File: src/rtl/fifo_any_wr_arb_if.sv
// Handshake bundle between requesters, the write arbiter and the multi-port FIFO.
// The arbiter binds to the slave modport; the surrounding environment drives through master.
interface fifo_any_wr_arb_if #(
   parameter int WIDTH = 32,
   parameter int NREQ  = 4,
   parameter int W_CNT = 2
);
   logic [NREQ-1:0]  i_req_valid;
   logic [WIDTH-1:0] i_req_data [0:NREQ-1];
   logic [NREQ-1:0]  o_req_ready;
   logic [W_CNT-1:0] o_w_e;
   logic [WIDTH-1:0] o_w_data [0:W_CNT-1];
   logic [W_CNT-1:0] i_w_ack;
   logic             i_w_avail;
   logic             i_flush_req;
   logic             o_fifo_flush;
   logic             o_busy;

   modport slave (
      input  i_req_valid, i_req_data, i_w_ack, i_w_avail, i_flush_req,
      output o_req_ready, o_w_e, o_w_data, o_fifo_flush, o_busy
   );

   modport master (
      output i_req_valid, i_req_data, i_w_ack, i_w_avail, i_flush_req,
      input  o_req_ready, o_w_e, o_w_data, o_fifo_flush, o_busy
   );
endinterface

File: src/rtl/fifo_any_wr_arb.sv
// Round-robin write packer for a multi-port FIFO with a flush/hold-off sequencer.
// Optional macro FIFO_ARB_STATS_EN adds saturating accept and stall counters.
module fifo_any_wr_arb #(
   parameter int WIDTH      = 32,
   parameter int NREQ       = 4,
   parameter int W_CNT      = 2,
   parameter int FLUSH_HOLD = 2,
   parameter int GATE_AVAIL = 1
) (
   input  logic                i_clk,
   input  logic                i_rst,
   fifo_any_wr_arb_if.slave    bus
`ifdef FIFO_ARB_STATS_EN
   ,
   output logic [31:0]         o_stat_acc,
   output logic [31:0]         o_stat_stall
`endif
);

   localparam int PW = $clog2(NREQ);
   localparam int NW = $clog2(W_CNT + 1);

   typedef enum logic [1:0] {RUN, FLUSH, HOLD} state_e;

   state_e           state_q, state_d;
   logic [PW-1:0]    rr_q, rr_d;
   logic [3:0]       hold_q, hold_d;

   logic [PW-1:0]    lane_req [0:W_CNT-1];
   logic [W_CNT-1:0] lane_vld;
   logic [W_CNT-1:0] w_e;
   logic [NREQ-1:0]  ready;
   logic [NW-1:0]    n_acc;
   logic [PW-1:0]    last_req;
   logic             issue;

   // NOTE: every variable written in an always_comb gets a default first, so no path can infer a latch.
   always_comb begin : pack
      int            cnt;
      logic [PW-1:0] r;
      lane_vld = '0;
      for (int k = 0; k < W_CNT; k++) lane_req[k] = '0;
      cnt = 0;
      r   = '0;
      for (int i = 0; i < NREQ; i++) begin
         r = rr_q + PW'(i);
         if (bus.i_req_valid[r]) begin
            for (int k = 0; k < W_CNT; k++) begin
               if (cnt == k) begin
                  lane_req[k] = r;
                  lane_vld[k] = 1'b1;
               end
            end
            cnt++;
         end
      end
   end

   assign issue = (state_q == RUN) && !i_rst && ((GATE_AVAIL == 0) || bus.i_w_avail);
   assign w_e   = lane_vld & {W_CNT{issue}};

   // Only the unbroken run of acked lanes from lane 0 is accepted.
   always_comb begin : accept
      logic stop;
      stop     = 1'b0;
      n_acc    = '0;
      ready    = '0;
      last_req = rr_q;
      for (int k = 0; k < W_CNT; k++) begin
         if (!stop && w_e[k] && bus.i_w_ack[k]) begin
            n_acc              = n_acc + NW'(1);
            ready[lane_req[k]] = 1'b1;
            last_req           = lane_req[k];
         end else begin
            stop = 1'b1;
         end
      end
   end

   always_comb begin
      for (int k = 0; k < W_CNT; k++) begin
         bus.o_w_data[k] = w_e[k] ? bus.i_req_data[lane_req[k]] : '0;
      end
   end

   assign bus.o_w_e        = w_e;
   assign bus.o_req_ready  = ready;
   assign bus.o_fifo_flush = (state_q == FLUSH);
   assign bus.o_busy       = !i_rst && (state_q != RUN);

   always_comb begin : fsm_next
      state_d = state_q;
      rr_d    = rr_q;
      hold_d  = hold_q;
      case (state_q)
         RUN: begin
            if (n_acc != '0) rr_d = last_req + 1'b1;
            if (bus.i_flush_req) state_d = FLUSH;
         end
         FLUSH: begin
            rr_d = '0;
            if (FLUSH_HOLD == 0) begin
               state_d = RUN;
            end else begin
               state_d = HOLD;
               hold_d  = 4'(FLUSH_HOLD - 1);
            end
         end
         HOLD: begin
            if (bus.i_flush_req)   state_d = FLUSH;
            else if (hold_q == '0) state_d = RUN;
            else                   hold_d  = hold_q - 1'b1;
         end
         default: state_d = RUN;
      endcase
   end

   // NOTE: sequential state uses non-blocking assignments so all registers update from pre-edge values.
   always_ff @(posedge i_clk) begin
      if (i_rst) begin
         state_q <= RUN;
         rr_q    <= '0;
         hold_q  <= '0;
      end else begin
         state_q <= state_d;
         rr_q    <= rr_d;
         hold_q  <= hold_d;
      end
   end

`ifdef FIFO_ARB_STATS_EN
   logic [31:0] acc_q, stall_q;
   logic [32:0] acc_sum;
   logic        stall_evt;

   assign acc_sum   = {1'b0, acc_q} + 33'(n_acc);
   assign stall_evt = (state_q == RUN) && (|bus.i_req_valid) && (n_acc == '0);

   // Flush leaves the statistics untouched; only reset clears them.
   always_ff @(posedge i_clk) begin
      if (i_rst) begin
         acc_q   <= '0;
         stall_q <= '0;
      end else begin
         acc_q <= acc_sum[32] ? '1 : acc_sum[31:0];
         if (stall_evt && (stall_q != '1)) stall_q <= stall_q + 1'b1;
      end
   end

   assign o_stat_acc   = acc_q;
   assign o_stat_stall = stall_q;
`endif

endmodule

File: src/flat_wrapper.sv
// flat-port wrapper written by rule: the top's interface ports become plain ports
module fifo_any_wr_arb_flat 
#(
   parameter int WIDTH      = 32,
   parameter int NREQ       = 4,
   parameter int W_CNT      = 2,
   parameter int FLUSH_HOLD = 2,
   parameter int GATE_AVAIL = 1
)
  (i_clk, i_rst, bus_i_req_valid, bus_i_req_data, bus_i_w_ack, bus_i_w_avail, bus_i_flush_req, bus_o_req_ready, bus_o_w_e, bus_o_w_data, bus_o_fifo_flush, bus_o_busy);
  fifo_any_wr_arb_if #(.WIDTH(WIDTH), .NREQ(NREQ), .W_CNT(W_CNT)) bus_i ();
  input  logic i_clk;
  input  logic i_rst;
  input wire logic [$bits(bus_i.i_req_valid)-1:0] bus_i_req_valid;
  input wire logic [$bits(bus_i.i_req_data)-1:0] bus_i_req_data;
  input wire logic [$bits(bus_i.i_w_ack)-1:0] bus_i_w_ack;
  input wire logic [$bits(bus_i.i_w_avail)-1:0] bus_i_w_avail;
  input wire logic [$bits(bus_i.i_flush_req)-1:0] bus_i_flush_req;
  output wire logic [$bits(bus_i.o_req_ready)-1:0] bus_o_req_ready;
  output wire logic [$bits(bus_i.o_w_e)-1:0] bus_o_w_e;
  output wire logic [$bits(bus_i.o_w_data)-1:0] bus_o_w_data;
  output wire logic [$bits(bus_i.o_fifo_flush)-1:0] bus_o_fifo_flush;
  output wire logic [$bits(bus_i.o_busy)-1:0] bus_o_busy;
  assign bus_i.i_req_valid = bus_i_req_valid;
  assign bus_i.i_req_data = {>>{bus_i_req_data}};
  assign bus_i.i_w_ack = bus_i_w_ack;
  assign bus_i.i_w_avail = bus_i_w_avail;
  assign bus_i.i_flush_req = bus_i_flush_req;
  assign bus_o_req_ready = bus_i.o_req_ready;
  assign bus_o_w_e = bus_i.o_w_e;
  assign bus_o_w_data = {>>{bus_i.o_w_data}};
  assign bus_o_fifo_flush = bus_i.o_fifo_flush;
  assign bus_o_busy = bus_i.o_busy;
  fifo_any_wr_arb #(.WIDTH(WIDTH), .NREQ(NREQ), .W_CNT(W_CNT), .FLUSH_HOLD(FLUSH_HOLD), .GATE_AVAIL(GATE_AVAIL)) u_core (.i_clk(i_clk), .i_rst(i_rst), .bus(bus_i));
endmodule
File: config.mk
export PLATFORM = ihp-sg13g2
export DESIGN_NAME = fifo_any_wr_arb_flat
export DESIGN_NICKNAME = d
export VERILOG_FILES = /design/src/rtl/fifo_any_wr_arb_if.sv /design/src/rtl/fifo_any_wr_arb.sv /design/src/flat_wrapper.sv
export SDC_FILE = /design/constraint.sdc
export NUM_CORES = 1
export LEC_CHECK = 0
export BUFFER_PORTS_ARGS = -buffer_cell sg13g2_buf_2
export CORE_UTILIZATION = 47
export DETAILED_ROUTE_END_ITERATION = 16
export GPL_TIMING_DRIVEN = 0
export PLACE_DENSITY = 0.83
export SYNTH_ARGS = -nofsm -noshare
export SYNTH_HDL_FRONTEND = slang
export SYNTH_SLANG_ARGS = --single-unit
export TNS_END_PERCENT = 1
File: constraint.sdc
create_clock -name i_clk -period 1.42 [get_ports i_clk]
set_input_delay 0.071 -clock i_clk [delete_from_list [all_inputs] [get_ports i_clk]]
set_output_delay 0.071 -clock i_clk [all_outputs]
set_load 0.05 [all_outputs]
==> results of run 1 <==
## what timing repair did
item,4_1_cts,5_1_grt
setup endpoints to repair,69,70
hold endpoints to repair,0,0
setup buffers,15,13
pin swaps,22,18
gates resized for setup,204,33
## through the flow
step                      TNS [ps]  area, um^2
final                       -14060        9128
after global routing        -18750        9128
after CTS                    -5227        8778
after detailed placement    -43010        7283
after global placement       -7178        7080
after floorplan              -2167        5202
## flip-flops by register name (all words and copies together) (netlist names)
register / cells
u_core.rr_q: 2
u_core.state_q: 2
u_core.hold_q: 4
## critical path, stage by stage, from the launching register on
cell and delay, ps:
dfrbpq_2 210, nor2b_2 60, buf_1 90, o21ai_1 120, and3_1 160, buf_8 100, buf_16 80, buf_4 100
buf_8 100, mux4_1 240, and2_1 90, buf_4 110
## final cells by class
type                       count  area (um^2)  area share
tie                            8        58.06    0.006361
multi-input combinational    252         3981      0.4361
clock buffer                   3        43.55    0.004770
sequential                     8        395.5     0.04333
timing repair buffer         263         3681      0.4033
inverter                      45        257.6     0.02823
buffer                        31        711.2     0.07792
## cell families (layout without fill, tap and decap cells)
| family | count (synthesis) | count (layout) | synth area share |
|---|---|---|---|
| AO/OA/AOI/OAI | 65 | 65 | 0.1319 |
| XOR/XNOR | 1 | 1 | 0.002827 |
| buffers and inverters | 79 | 342 | 0.1544 |
| flip-flops | 8 | 8 | 0.07632 |
| multiplexers | 100 | 100 | 0.4784 |
| other | 1 | 8 | 0.001413 |
| AND/OR/NAND/NOR | 86 | 86 | 0.1548 |
## routing by layer
| layer | track usage | vias up | wire [um] |
|---|---|---|---|
| Metal1 | - | 1821 | - |
| Metal2 | 0.4113 | 2040 | 12170 |
| Metal3 | 0.1846 | 374 | 8382 |
| Metal4 | 0.03329 | 0 | 3001 |
| Metal5 | 0 | - | 0 |
## cell usage after synthesis, types with 6 or more instances
| master | n |
|---|---|
| buf_2 | 8 |
| nand2_1 | 7 |
| buf_1 | 6 |
| a22oi_1 | 34 |
| nand3_1 | 9 |
| a21oi_1 | 11 |
| nor2_1 | 12 |
| o21ai_1 | 14 |
| mux2_1 | 66 |
| mux4_1 | 32 |
| buf_8 | 12 |
| and2_1 | 35 |
| inv_1 | 44 |
| dfrbpq_1 | 8 |
| buf_4 | 7 |
## path summary, 6_finish.rpt
| path | from | end | slack, ps | cells after the start |
|---|---|---|---|---|
| setup / recovery | u_core.rr_q[0] | bus_o_w_data[57] | -300 | 11 |
| hold / removal | i_rst | u_core.state_q[1] | 60 | 2 |
| setup reg to reg | u_core.state_q[0] | u_core.rr_q[1] | -30 | 8 |
| hold reg to reg | u_core.hold_q[3] | u_core.hold_q[3] | 280 | 1 |
## power breakdown
group / switching, mW / total (mW) / internal [mW]
combinational: 0.743 / 1.74 / 0.998
sequential: 0.00538 / 0.321 / 0.315
clock: 0.0479 / 0.125 / 0.0771
total: 0.796 / 2.19 / 1.39
## placed cells by master (no fill, tap or decap), drive strengths merged, types with 5 or more instances in the layout
master,instances
a21oi,11
a22oi,34
and2,35
buf,297
dfrbpq,8
inv,45
mux2,68
mux4,32
nand2,7
nand3,9
nor2,14
nor2b,5
o21ai,14
tiehi,8
==> results.md, run 1 <==
- Most used flip-flop cell after synthesis: dfrbpq_1
- Hold WC Path Type: primary input to flop
- Clock Skew: 1.034 ps
- Dpl ws: -848.7 ps
- Global route total overflow: 0
- Ranking of synthesized cells by area: mux4_1 (24%), mux2_1 (23%), dfrbpq_1 (7.6%), a22oi_1 (7.2%), and2_1 (6.2%)
- Die area: 19470 um^2
- Crit start category: flop
- Peak VDD IR: 3.011 mV
- ANT cells: 0
- Worst Max-Slew Pin Slew: 282.1 ps
- Drt wl/cell: 38.61 um
- Worst skew pair latency: 160 ps
- I/O Buffers: 207
- Post-Synthesis Cells: 340
- Power Density: 239.5 nW/um^2
- Post-DP HPWL: 15510 um
- CP arrival: 1640 ps
- CTS tree: built
- Drt first pass iters: 4
- Clock buffer depth: 2
- Max-fanout violation count: 0
- Largest net degree at the start of global routing: 9
- Post-Syn Area: 5137 um^2
- First-pass GRT wire length: 31800 um
- TritonCTS Buffers: 3
- Chip height: 139.5 um
- Layout Nets: 750
- Sequential element share of the synthesized area: 0.07632
- Fillcell total: 332
- Total GRT Usage: 0.1489
- Setup ws final: -295.3 ps
- Tot Pwr: 2.187 mW
- Syn avg cell area: 15.11 um^2
- Placed insts: 582
- RSZ-0062 raised after global routing: yes
- Max Cap Viol: 0
- Finished Layout Cells: 610
- Maximum net fanout on the critical path: 8
- Violated checks: setup timing
- Run status: complete, but fails checks
- DRT Wirelength: 23550 um
- Total number of yosys warnings: 1
- Share of post-route cells with drive strength above 1: 0.4984
- Synth area leader: mux4_1
- Slew Viols, Final: 0
- Fin util: 0.8587
- Routed vias/inst: 6.943
- DR iter-0 viols: 604
- Max_slew headroom: 0.8875
- F_max: 583.0 MHz
- Worst hold slack: 59.26 ps
- Hold-fix buffers at CTS: 0
- Clock slew at reported path FFs: 30 ps
- Starting Density: 0.4832
- GPL Wtd Cong: 0.6147
- Antenna violations before repair: 0
- CP required: 1350 ps
- Site row count: 27
- N_taps: 0
- Sink Count: 8
- Setup Viol. Count Final: 69
- # DRC: 0
- #FFs+latches synth: 8
- Distinct cells, synth: 34
- Core box area: 10630 um^2
- DR vias: 4235
- Crit Path Class: flop to primary output
- Final Cycle Share: 1.208
- H-Tree Level Count: 1
- Synth top area share: 0.2374
- Die Span X: 139.5 um
- Root Driver: buf_4
- Ports: 210
- Post-detailed-route count of antenna-violating nets: 0
- Number of global-route vias before repair: 3950
- Static leakage: 230.2 nW
- Endpoints failing hold: 0
- Min Clock Period, post-route: 1715 ps
- Synth-to-layout area growth: 77.71%
- Worst setup EP type: primary output
(Power assumes the default switching activity.)
==> run 2, diff against run 1 <==
--- a/config.mk
+++ b/config.mk
@@ -6,10 +6,10 @@
 export NUM_CORES = 1
 export LEC_CHECK = 0
 export BUFFER_PORTS_ARGS = -buffer_cell sg13g2_buf_2
-export CORE_UTILIZATION = 47
+export CORE_UTILIZATION = 51
 export DETAILED_ROUTE_END_ITERATION = 16
 export GPL_TIMING_DRIVEN = 0
-export PLACE_DENSITY = 0.83
+export PLACE_DENSITY = 0.9
 export SYNTH_ARGS = -nofsm -noshare
 export SYNTH_HDL_FRONTEND = slang
 export SYNTH_SLANG_ARGS = --single-unit
==> constraint.sdc (replaced) <==
create_clock -name i_clk -period 2.05 [get_ports i_clk]
set_input_delay 0.1025 -clock i_clk [delete_from_list [all_inputs] [get_ports i_clk]]
set_output_delay 0.1025 -clock i_clk [all_outputs]
set_load 0.05 [all_outputs]
==> run 2 against run 1 <==
  * The flow now finishes without violations
  * Largest power group unchanged
  * Clock-buffer cell count stayed put
  * Sequential share of layout area grew 0.96 points
  * Register-to-register slack improved by 660 ps
  * Via count shrank 12%
  * Power fell by 44%
  * Combinational power fell by 48%
  * Flip-flop and latch count unchanged
  * Global-route usage down 2.1 points
==> results.md, run 2 (synthesis results as in run 1) <==
- Net Sw Frac: 0.3861 (was 0.3641)
- First-pass GRT wire length: 26060 um (was 31800 um)
- Global route total overflow: 0 (unchanged)
- Fillcell total: 423 (was 332)
- Critical-path cell list: buf_2, inv_1, nand3_1, a21o_1, o21ai_1, buf_2, buf_8, buf_4, buf_4, buf_4, mux2_1, a22oi_1, inv_1, buf_2 (was nor2b_2, buf_1, o21ai_1, and3_1, buf_8, buf_16, buf_4, buf_8, mux4_1, and2_1, buf_4)
- Endpoints failing hold: 0 (unchanged)
- Fin util: 0.7552 (was 0.8587)
- ANT cells: 0 (unchanged)
- Worst Max-Slew Pin Slew: 286.6 ps (was 282.1 ps)
- CTS tree: built (unchanged)
- Metal4 WL: 1565 um (was 3001 um)
- Post-DP HPWL: 16020 um (was 15510 um)
- Commonest non-fill, non-tap cell in the layout: buf_2 (unchanged)
- Die Span X: 135.4 um (was 139.5 um)
- N_taps: 0 (unchanged)
- Starting Density: 0.5235 (was 0.4832)
- Critical R2R Launch: u_core.state_q[0] (unchanged)
- Max incr delay on CP: 180 ps (was 240 ps)
- Clock power frac: 0.071 (was 0.057)
- Synth-to-layout area growth: 44.26% (was 77.71%)
- Tot Pwr: 1.220 mW (was 2.187 mW)
- Worst setup EP type: primary output (unchanged)
- Max Cap Viol: 0 (unchanged)
- Slew Viols, Final: 0 (unchanged)
- Post-detailed-route count of antenna-violating nets: 0 (unchanged)
- Peak VDD IR: 2.087 mV (was 3.011 mV)
- Cell Int Power: 749.0 uW (was 1.390 mW)
- DR vias: 3734 (was 4235)
- Total GRT Usage: 0.1276 (was 0.1489)
- Maximum net fanout on the critical path: 8 (unchanged)
- Share of post-route cells with drive strength above 1: 0.4497 (was 0.4984)
- Min Clock Period, post-route: 1915 ps
- # DRC: 0 (unchanged)
- GPL Wtd Cong: 0.6333 (was 0.6147)
- Clock Skew: 0.3894 ps (was 1.034 ps)
- CP required: 1950 ps (was 1350 ps)
- Ports: 210 (unchanged)
- Final Cycle Share: 0.9343
- H-Tree Level Count: 1 (unchanged)
- Static leakage: 220.6 nW (was 230.2 nW)
- CP arrival: 1810 ps (was 1640 ps)
- DR iter-0 viols: 541 (was 604)
- Sequential Power Share: 0.181 (was 0.147)
- P_sw: 471.2 uW (was 796.1 uW)
- Core box area: 9812 um^2 (was 10630 um^2)
- Final TNS setup: 0 ps (was -14060 ps)
- Power Density: 164.7 nW/um^2 (was 239.5 nW/um^2)
- Crit path from: u_core.rr_q[1] (was u_core.rr_q[0])
- Root Driver: buf_4 (unchanged)
- Chip height: 135.4 um (was 139.5 um)
- DRT Wirelength: 18740 um (was 23550 um)
- Register with the most flip-flops: u_core.hold_q (unchanged)
- Regs by FF count: u_core.hold_q (4), u_core.rr_q (2), u_core.state_q (2) (unchanged)
- Crit Path Class: flop to primary output (unchanged)
- Die area: 18320 um^2 (was 19470 um^2)
- Metal3 WL: 7454 um (was 8382 um)
- Final Cell Area: 7410 um^2 (was 9128 um^2)
- Metal2 WL: 9719 um (was 12170 um)
- Crit-path slowest cell: mux2_1 (was mux4_1)
- Antenna violations before repair: 0 (unchanged)
- Crit start category: flop (unchanged)
- I/O Buffers: 207 (unchanged)
- Most frequent cells in the layout: buf_2 (224), mux2_1 (66), inv_1 (44) (was buf_2 (153), buf_8 (69), mux2_1 (66))
- Hold Path Origin: i_rst (unchanged)
- Worst skew pair latency: 160 ps (about the same)
- Worst hold slack: 92.10 ps (was 59.26 ps)
- Layout Nets: 727 (was 750)
- Number of flip-flops in the largest register: 4 (unchanged)
- F_max: 522.1 MHz
- Placement Cell Area: 7268 um^2 (was 7283 um^2)
- Run status: complete, no violations (was complete, but fails checks)
- Clock buffer depth: 2 (unchanged)
- Drt first pass iters: 5 (was 4)
- Max_slew headroom: 0.8857 (was 0.8875)
- Site row count: 26 (was 27)
- Clock slew at reported path FFs: 30 ps (about the same)
- Max-fanout violation count: 0 (unchanged)
- Number of global-route vias before repair: 3572 (was 3950)
- Drt wl/cell: 31.93 um (was 38.61 um)
- Hold WC Path Type: primary input to flop (unchanged)
- Sink Count: 8 (unchanged)
- Setup Viol. Count Final: 0 (was 69)
- TritonCTS Buffers: 3 (unchanged)
- Largest net degree at the start of global routing: 9 (unchanged)
- Combinational share of power: 0.748 (was 0.796)
- Routed vias/inst: 6.361 (was 6.943)
==> run 2: cell count changes in the layout (fill, tap and decap cells not counted), sizes merged <==
cell  delta
buf     -23
==> run 2: per-stage QoR <==
step           std cells  setup slack [ps]
5_1_grt              587            -21.31
4_1_cts              586            -4.893
3_5_place_dp         582            -321.9
6_report             587             134.7
3_3_place_gp         554             411.7
2_1_floorplan        347             200.9
==> run 2: area by class of cell <==
cell class                      instances  area (um^2)  share of cell area
Buffer                                 34        546.1             0.07370
Tie cell                                8        58.06            0.007835
Sequential cell                         8        391.9             0.05289
Clock buffer                            3        43.55            0.005877
Timing Repair Buffer                  237         2179              0.2941
Multi-Input combinational cell        252         3945              0.5323
Inverter                               45        246.8             0.03330
==> run 2: path summary, 6_finish.rpt <==
kind | end | slack [ps] | depth (start not counted)
worst max-delay path | bus_o_w_data[16] | 130 | 14
worst max register to register | u_core.rr_q[1] | 630 | 7
worst min-delay path | u_core.hold_q[2] | 90 | 2
worst min register to register | u_core.hold_q[3] | 280 | 1
==> run 2: power groups by stage <==
stage	clock, mW	sequential (mW)	combinational, mW
final	0.0864	0.221	0.913
after global routing	0.0958	0.221	0.960
after CTS	0.0891	0.221	0.889
after detailed placement	0	0.223	0.884
after global placement	0	0.223	0.831
after floorplan	0	0.222	0.623
==> run 2: per-layer routing <==
layer,vias to the layer above,track usage,part of all wire
Metal2,1721,0.3390,0.52
Metal1,1765,-,-
Metal5,-,0,0
Metal4,0,0.01112,0.084
Metal3,248,0.1807,0.40
==> run 2: what timing repair did <==
action,CTS,global route
hold buffers,0,0
setup endpoints to repair,47,56
pin swaps,1,0
resized for setup,10,13
setup buffers,1,1
==> run 2: worst max-delay path, delay by kind of cell, from the launching register on <==
kind | cells | cell delay [ps]
buffers and inverters | 9 | 960
AO/OA/AOI/OAI | 3 | 270
AND/OR/NAND/NOR | 1 | 80
multiplexers | 1 | 180
flip-flops | 1 | 170
==> run 3, diff against run 2 <==
--- a/config.mk
+++ b/config.mk
@@ -5,8 +5,9 @@
 export SDC_FILE = /design/constraint.sdc
 export NUM_CORES = 1
 export LEC_CHECK = 0
+export ABC_AREA = 1
 export BUFFER_PORTS_ARGS = -buffer_cell sg13g2_buf_2
-export CORE_UTILIZATION = 51
+export CORE_UTILIZATION = 47
 export DETAILED_ROUTE_END_ITERATION = 16
 export GPL_TIMING_DRIVEN = 0
 export PLACE_DENSITY = 0.9
==> run 3 against run 2 <==
  * Area after synthesis decreased by 21%
  * The run now fails in global routing (5_1_grt)
  * Synthesized cell count increased by 14%
==> results.md, run 3 <==
- Run status: did not finish (was complete, no violations)
- Last step reached: global routing (5_1_grt)
- Halt Reason: [ERROR DPL-0038] Utilization greater than 100%, impossible to legalize
- Ports: 210 (unchanged)
- Post-Synthesis Cells: 387 (was 340)
- Starting Density: 0.4832 (was 0.5235)
- Synth area leader: a22oi_1 (was mux4_1)
- Sequential element share of the synthesized area: 0.09663 (was 0.07632)
- Largest net degree at the start of global routing: 9
- Top post-synthesis cells by count: a22oi_1 (130), a21oi_1 (74), nand2_1 (49), nor2_1 (23), inv_1 (20) (was mux2_1 (66), inv_1 (44), and2_1 (35), a22oi_1 (34), mux4_1 (32))
- Root Driver: buf_4 (unchanged)
- Sink Count: 8 (unchanged)
- TritonCTS Buffers: 3 (unchanged)
- Clock buffer depth: 2 (unchanged)
- Chip height: 128.0 um (was 135.4 um)
- Placed insts: 634 (was 582)
- H-Tree Level Count: 1 (unchanged)
- Hold-fix buffers at CTS: 0 (unchanged)
- Most used flip-flop cell after synthesis: dfrbpq_1 (unchanged)
- Post-Syn Area: 4061 um^2 (was 5137 um^2)
- Syn avg cell area: 10.49 um^2 (was 15.11 um^2)
- GPL Wtd Cong: 0.5822 (was 0.6333)
- Site row count: 24 (was 26)
- Distinct cells, synth: 25 (was 34)
- Worst_ep grt: bus_o_w_data[19]
- Synth top area share: 0.3477 (was 0.2374)
- Worst EP kind: top-level output
- Count leader, synth: a22oi_1 (was mux2_1)
- YS chip area: 4056 um^2
- I/O Buffers: 209 (was 207)
- Post-DP HPWL: 16290 um (was 16020 um)
- Total number of yosys warnings: 1 (unchanged)
- Ranking of synthesized cells by area: a22oi_1 (35%), a21oi_1 (17%), dfrbpq_1 (9.7%), nand2_1 (8.8%), buf_8 (5.2%) (was mux4_1 (24%), mux2_1 (23%), dfrbpq_1 (7.6%), a22oi_1 (7.2%), and2_1 (6.2%))
- Die Span X: 128.0 um (was 135.4 um)
- #FFs+latches synth: 8 (unchanged)
[run 3: cell types whose count changed after synthesis, moves of 9 or more]
cell,before,now
a21oi_1,11,74
nand2_1,7,49
mux2_1,66,0
a22oi_1,34,130
nor2_2,2,11
and2_1,35,0
mux4_1,32,0
inv_1,44,20
nor2_1,12,23
[run 3: logic make-up after synthesis]
| kind of cell | after synthesis | synth area share |
|---|---|---|
| buf+inv | 53 | 0.1351 |
| xor+xnor | 2 | 0.007158 |
| simple gates | 113 | 0.2326 |
| compound gates | 210 | 0.5267 |
| other cells | 1 | 0.001789 |
| flops | 8 | 0.09663 |
[run 3: timing repair]
action / 4_1_cts
pin swaps: 35
endpoints found under the setup margin: 69
setup buffers: 36
gates resized for setup: 188
[run 3: metrics by stage]
step / cell area [um^2] / worst slack (ps) / hold slack [ps]
2_1_floorplan: 4111 / 220.9 / 155.2
3_3_place_gp: 6007 / 65.59 / 264.8
3_5_place_dp: 6232 / -338.1 / 277.3
4_1_cts: 7651 / -2.465 / 107.6
==> run 4, diff against run 3 <==
--- a/config.mk
+++ b/config.mk
@@ -7,10 +7,10 @@
 export LEC_CHECK = 0
 export ABC_AREA = 1
 export BUFFER_PORTS_ARGS = -buffer_cell sg13g2_buf_2
-export CORE_UTILIZATION = 47
+export CORE_UTILIZATION = 40
 export DETAILED_ROUTE_END_ITERATION = 16
 export GPL_TIMING_DRIVEN = 0
-export PLACE_DENSITY = 0.9
+export PLACE_DENSITY_LB_ADDON = 0.15
 export SYNTH_ARGS = -nofsm -noshare
 export SYNTH_HDL_FRONTEND = slang
 export SYNTH_SLANG_ARGS = --single-unit
==> run 4 against run 3 <==
  * The flow now finishes, with violations (setup timing)
  * Synthesized cell count stayed put
  * Area after synthesis unchanged
==> results.md, run 4 <==
- Run status: complete, but fails checks (was did not finish)
- Violated checks: setup timing
- RSZ-0062 raised after global routing: yes
- Post-synthesis xor/xnor area fraction: 0.007158 (unchanged)
- Area of the multi-input gates: 3411 um^2
- Fillcell total: 376
- Sink Count: 8 (unchanged)
- TritonCTS Buffers: 3 (unchanged)
- Sequential element share of the synthesized area: 0.09663 (unchanged)
- Routed vias/inst: 6.974
- Clock slew at reported path FFs: 40 ps
- Chip height: 135.8 um (was 128.0 um)
- Max-fanout violation count: 0
- Reg2reg end: u_core.rr_q[1]
- Antenna violations before repair: 0
- Dpl ws: -311.2 ps (was -338.1 ps)
- Largest net degree at the start of global routing: 9
- Fin util: 0.8220
- Worst reg2reg path depth: 18
- Hold EP: u_core.hold_q[0]
- Number of flip-flops in the largest register: 4
- Worst skew pair latency: 160 ps
- Starting Density: 0.4119 (was 0.4832)
- WP buf/inv: 7
- Most frequent cells in the layout: buf_2 (166), a22oi_1 (130), buf_8 (63)
- Metal2 WL: 10420 um
- #FFs+latches synth: 8 (unchanged)
- Crit start category: flop
- Setup Viol. Count Final: 64
- Post-DP HPWL: 15470 um (was 16290 um)
- Sequential Power Share: 0.138
- Drt wl/cell: 32.33 um
- Mux cell area share after synthesis: 0 (unchanged)
- Hold Path Origin: i_rst
- Worst setup EP type: primary output
- Layout Nets: 822
- Clock Skew: 2.418 ps
- Crit Path Class: flop to primary output
- Power Density: 195.1 nW/um^2
- Flop-to-flop setup slack: 210 ps
- Static leakage: 217.0 nW
- Clock power frac: 0.056
- Min Clock Period, post-route: 2226 ps
- Share of post-route cells with drive strength above 1: 0.5220
- Worst Max-Slew Pin Slew: 264.9 ps
- Maximum net fanout on the critical path: 8
- Count leader, synth: a22oi_1 (unchanged)
- Top post-synthesis cells by count: a22oi_1 (130), a21oi_1 (74), nand2_1 (49), nor2_1 (23), inv_1 (20) (unchanged)
- Worst Hold Depth: 2
- F_max: 449.2 MHz
- Commonest non-fill, non-tap cell in the layout: buf_2
- Slew Viols, Final: 0
- YS chip area: 4056 um^2 (unchanged)
- Register with the most flip-flops: u_core.hold_q
- Metal3 WL: 8978 um
- Post-Synthesis Cells: 387 (unchanged)
- Peak VDD IR: 4.075 mV
- FF+latch area: 393.7 um^2
- I/O Buffers: 209 (unchanged)
- Synth-to-layout area growth: 99.60%
- Synth top area share: 0.3477 (unchanged)
- Crit-path slowest cell: dfrbpq_2
- Die Span X: 135.8 um (was 128.0 um)
- Core box area: 9859 um^2
- DR iter-0 viols: 632
- Regs by FF count: u_core.hold_q (4), u_core.rr_q (2), u_core.state_q (2)
- N_taps: 0
- Die area: 18430 um^2
- Root Driver: buf_4 (unchanged)
- Drt first pass iters: 5
- DR vias: 4756
- P_sw: 734.1 uW
- Max incr delay on CP: 210 ps
- Simple-gate share of the synthesized area: 0.2326 (unchanged)
- Critical-path cell list: buf_16, buf_16, xor2_1, nand2_2, nand2_2, nor2_2, nor2_2, nand2_1, nand2_1, nand3_1, buf_1, nor2_2, buf_2, buf_8, buf_16, a22oi_1, a21oi_2, buf_8
- Site row count: 26 (was 24)
- Net Sw Frac: 0.4642
- Critical R2R Launch: u_core.rr_q[0]
- CP required: 1950 ps
- Metal4 WL: 2488 um
- Compound-gate portion of the synthesized area: 0.5267 (unchanged)
- Ranking of synthesized cells by area: a22oi_1 (35%), a21oi_1 (17%), dfrbpq_1 (9.7%), nand2_1 (8.8%), buf_8 (5.2%) (unchanged)
- Post-detailed-route count of antenna-violating nets: 0
- Hold WC Path Type: primary input to flop
- WP depth: 18
- Combinational share of power: 0.806
- CTS tree: built
- Global route total overflow: 0
- Final Cell Area: 8105 um^2
- # DRC: 0
- DRT Wirelength: 22050 um
- Total GRT Usage: 0.1352
- Final TNS setup: -4759 ps
- Ports: 210 (unchanged)
- H-Tree Level Count: 1 (unchanged)
- CP arrival: 2120 ps
- First-pass GRT wire length: 28690 um
- Distinct cells, synth: 25 (unchanged)
- Tot Pwr: 1.582 mW
- Synth area leader: a22oi_1 (unchanged)
- Setup ws final: -176.1 ps
- Max_slew headroom: 0.8944
- Post-Syn Area: 4061 um^2 (unchanged)
- Placement Cell Area: 6232 um^2 (unchanged)
- Max Cap Viol: 0
- ANT cells: 0
- Total number of yosys warnings: 1 (unchanged)
- Final Cycle Share: 1.086
- Cell Int Power: 847.3 uW
- Largest family of logic cells by synthesized area: compound AO/OA/AOI/OAI gates (unchanged)
- Syn avg cell area: 10.49 um^2 (unchanged)
- Clock buffer depth: 2 (unchanged)
- CP top delay family: simple AND/OR/NAND/NOR gates
- Most used flip-flop cell after synthesis: dfrbpq_1 (unchanged)
- GPL Wtd Cong: 0.5721 (was 0.5822)
- Number of global-route vias before repair: 4162
- Endpoints failing hold: 0
run 4: final cells by class:
| class | instances | area share |
|---|---|---|
| timing repair buffer | 285 | 0.4453 |
| multi-input combinational | 325 | 0.4209 |
| buffer | 31 | 0.05664 |
| sequential | 8 | 0.04858 |
| inverter | 22 | 0.01612 |
| tie | 8 | 0.007164 |
| clock buffer | 3 | 0.005373 |
run 4: kinds of logic (layout without fill, tap and decap cells):
logic type | Yosys count | after routing
AOI/OAI and AO/OA | 210 | 210
xor gates and xnor gates | 2 | 2
buffers and inverters | 53 | 341
DFF | 8 | 8
other | 1 | 8
and+or+nand+nor | 113 | 113
run 4: repair_timing:
| item | CTS | global route |
|---|---|---|
| gates cloned | 0 | 0 |
| hold buffers | 0 | 0 |
| pin swaps | 27 | 37 |
| setup buffers | 31 | 14 |
| setup endpoints to repair | 69 | 69 |
| gates resized for setup | 164 | 89 |
run 4: metal layers:
metal,up-vias,global-route usage,share of wire
Metal3,427,0.1991,0.41
Metal2,2246,0.3539,0.47
Metal5,-,0,0.0072
Metal1,2061,-,-
Metal4,22,0.006904,0.11
run 4: worst max path at each step:
stage / slack [ps] / end / start
6_report: -180 / bus_o_w_data[21] / u_core.rr_q[0]
5_1_grt: -310 / bus_o_w_data[21] / u_core.rr_q[0]
4_1_cts: -20 / bus_o_w_data[21] / u_core.rr_q[0]
3_5_place_dp: -310 / bus_o_w_data[4] / u_core.rr_q[0]
3_3_place_gp: 70 / bus_o_w_data[50] / u_core.rr_q[0]
2_1_floorplan: 220 / bus_o_w_data[10] / u_core.rr_q[0]
run 4: stage by stage:
| step | cells | hold slack [ps] |
|---|---|---|
| final | 682 | 102.9 |
| after global routing | 682 | 110.2 |
| after CTS | 668 | 101.7 |
| after detailed placement | 634 | 271.5 |
| after global placement | 603 | 267.3 |
| after floorplan | 394 | 155.2 |
run 4: power by group through the flow:
stage	registers, mW	logic (mW)	clock network (mW)
2_1_floorplan	0.220	0.554	0
3_3_place_gp	0.221	0.826	0
3_5_place_dp	0.221	0.875	0
4_1_cts	0.219	1.09	0.0898
5_1_grt	0.219	1.33	0.0980
6_report	0.219	1.27	0.0882
run 4: worst register-to-register path, stage by stage (launching register included):
cell and delay, ps:
dfrbpq_2 210, buf_16 80, buf_16 70, xor2_1 130
nand2_2 80, nand2_2 60, nor2_2 70, nand3_1 70
buf_1 90, buf_2 100, nand2_2 140, nor2b_2 160
nand2_2 70, nor2_2 110, nand2_1 80, nand2_1 60
nand2_1 50, nand3_1 40, a21oi_1 60
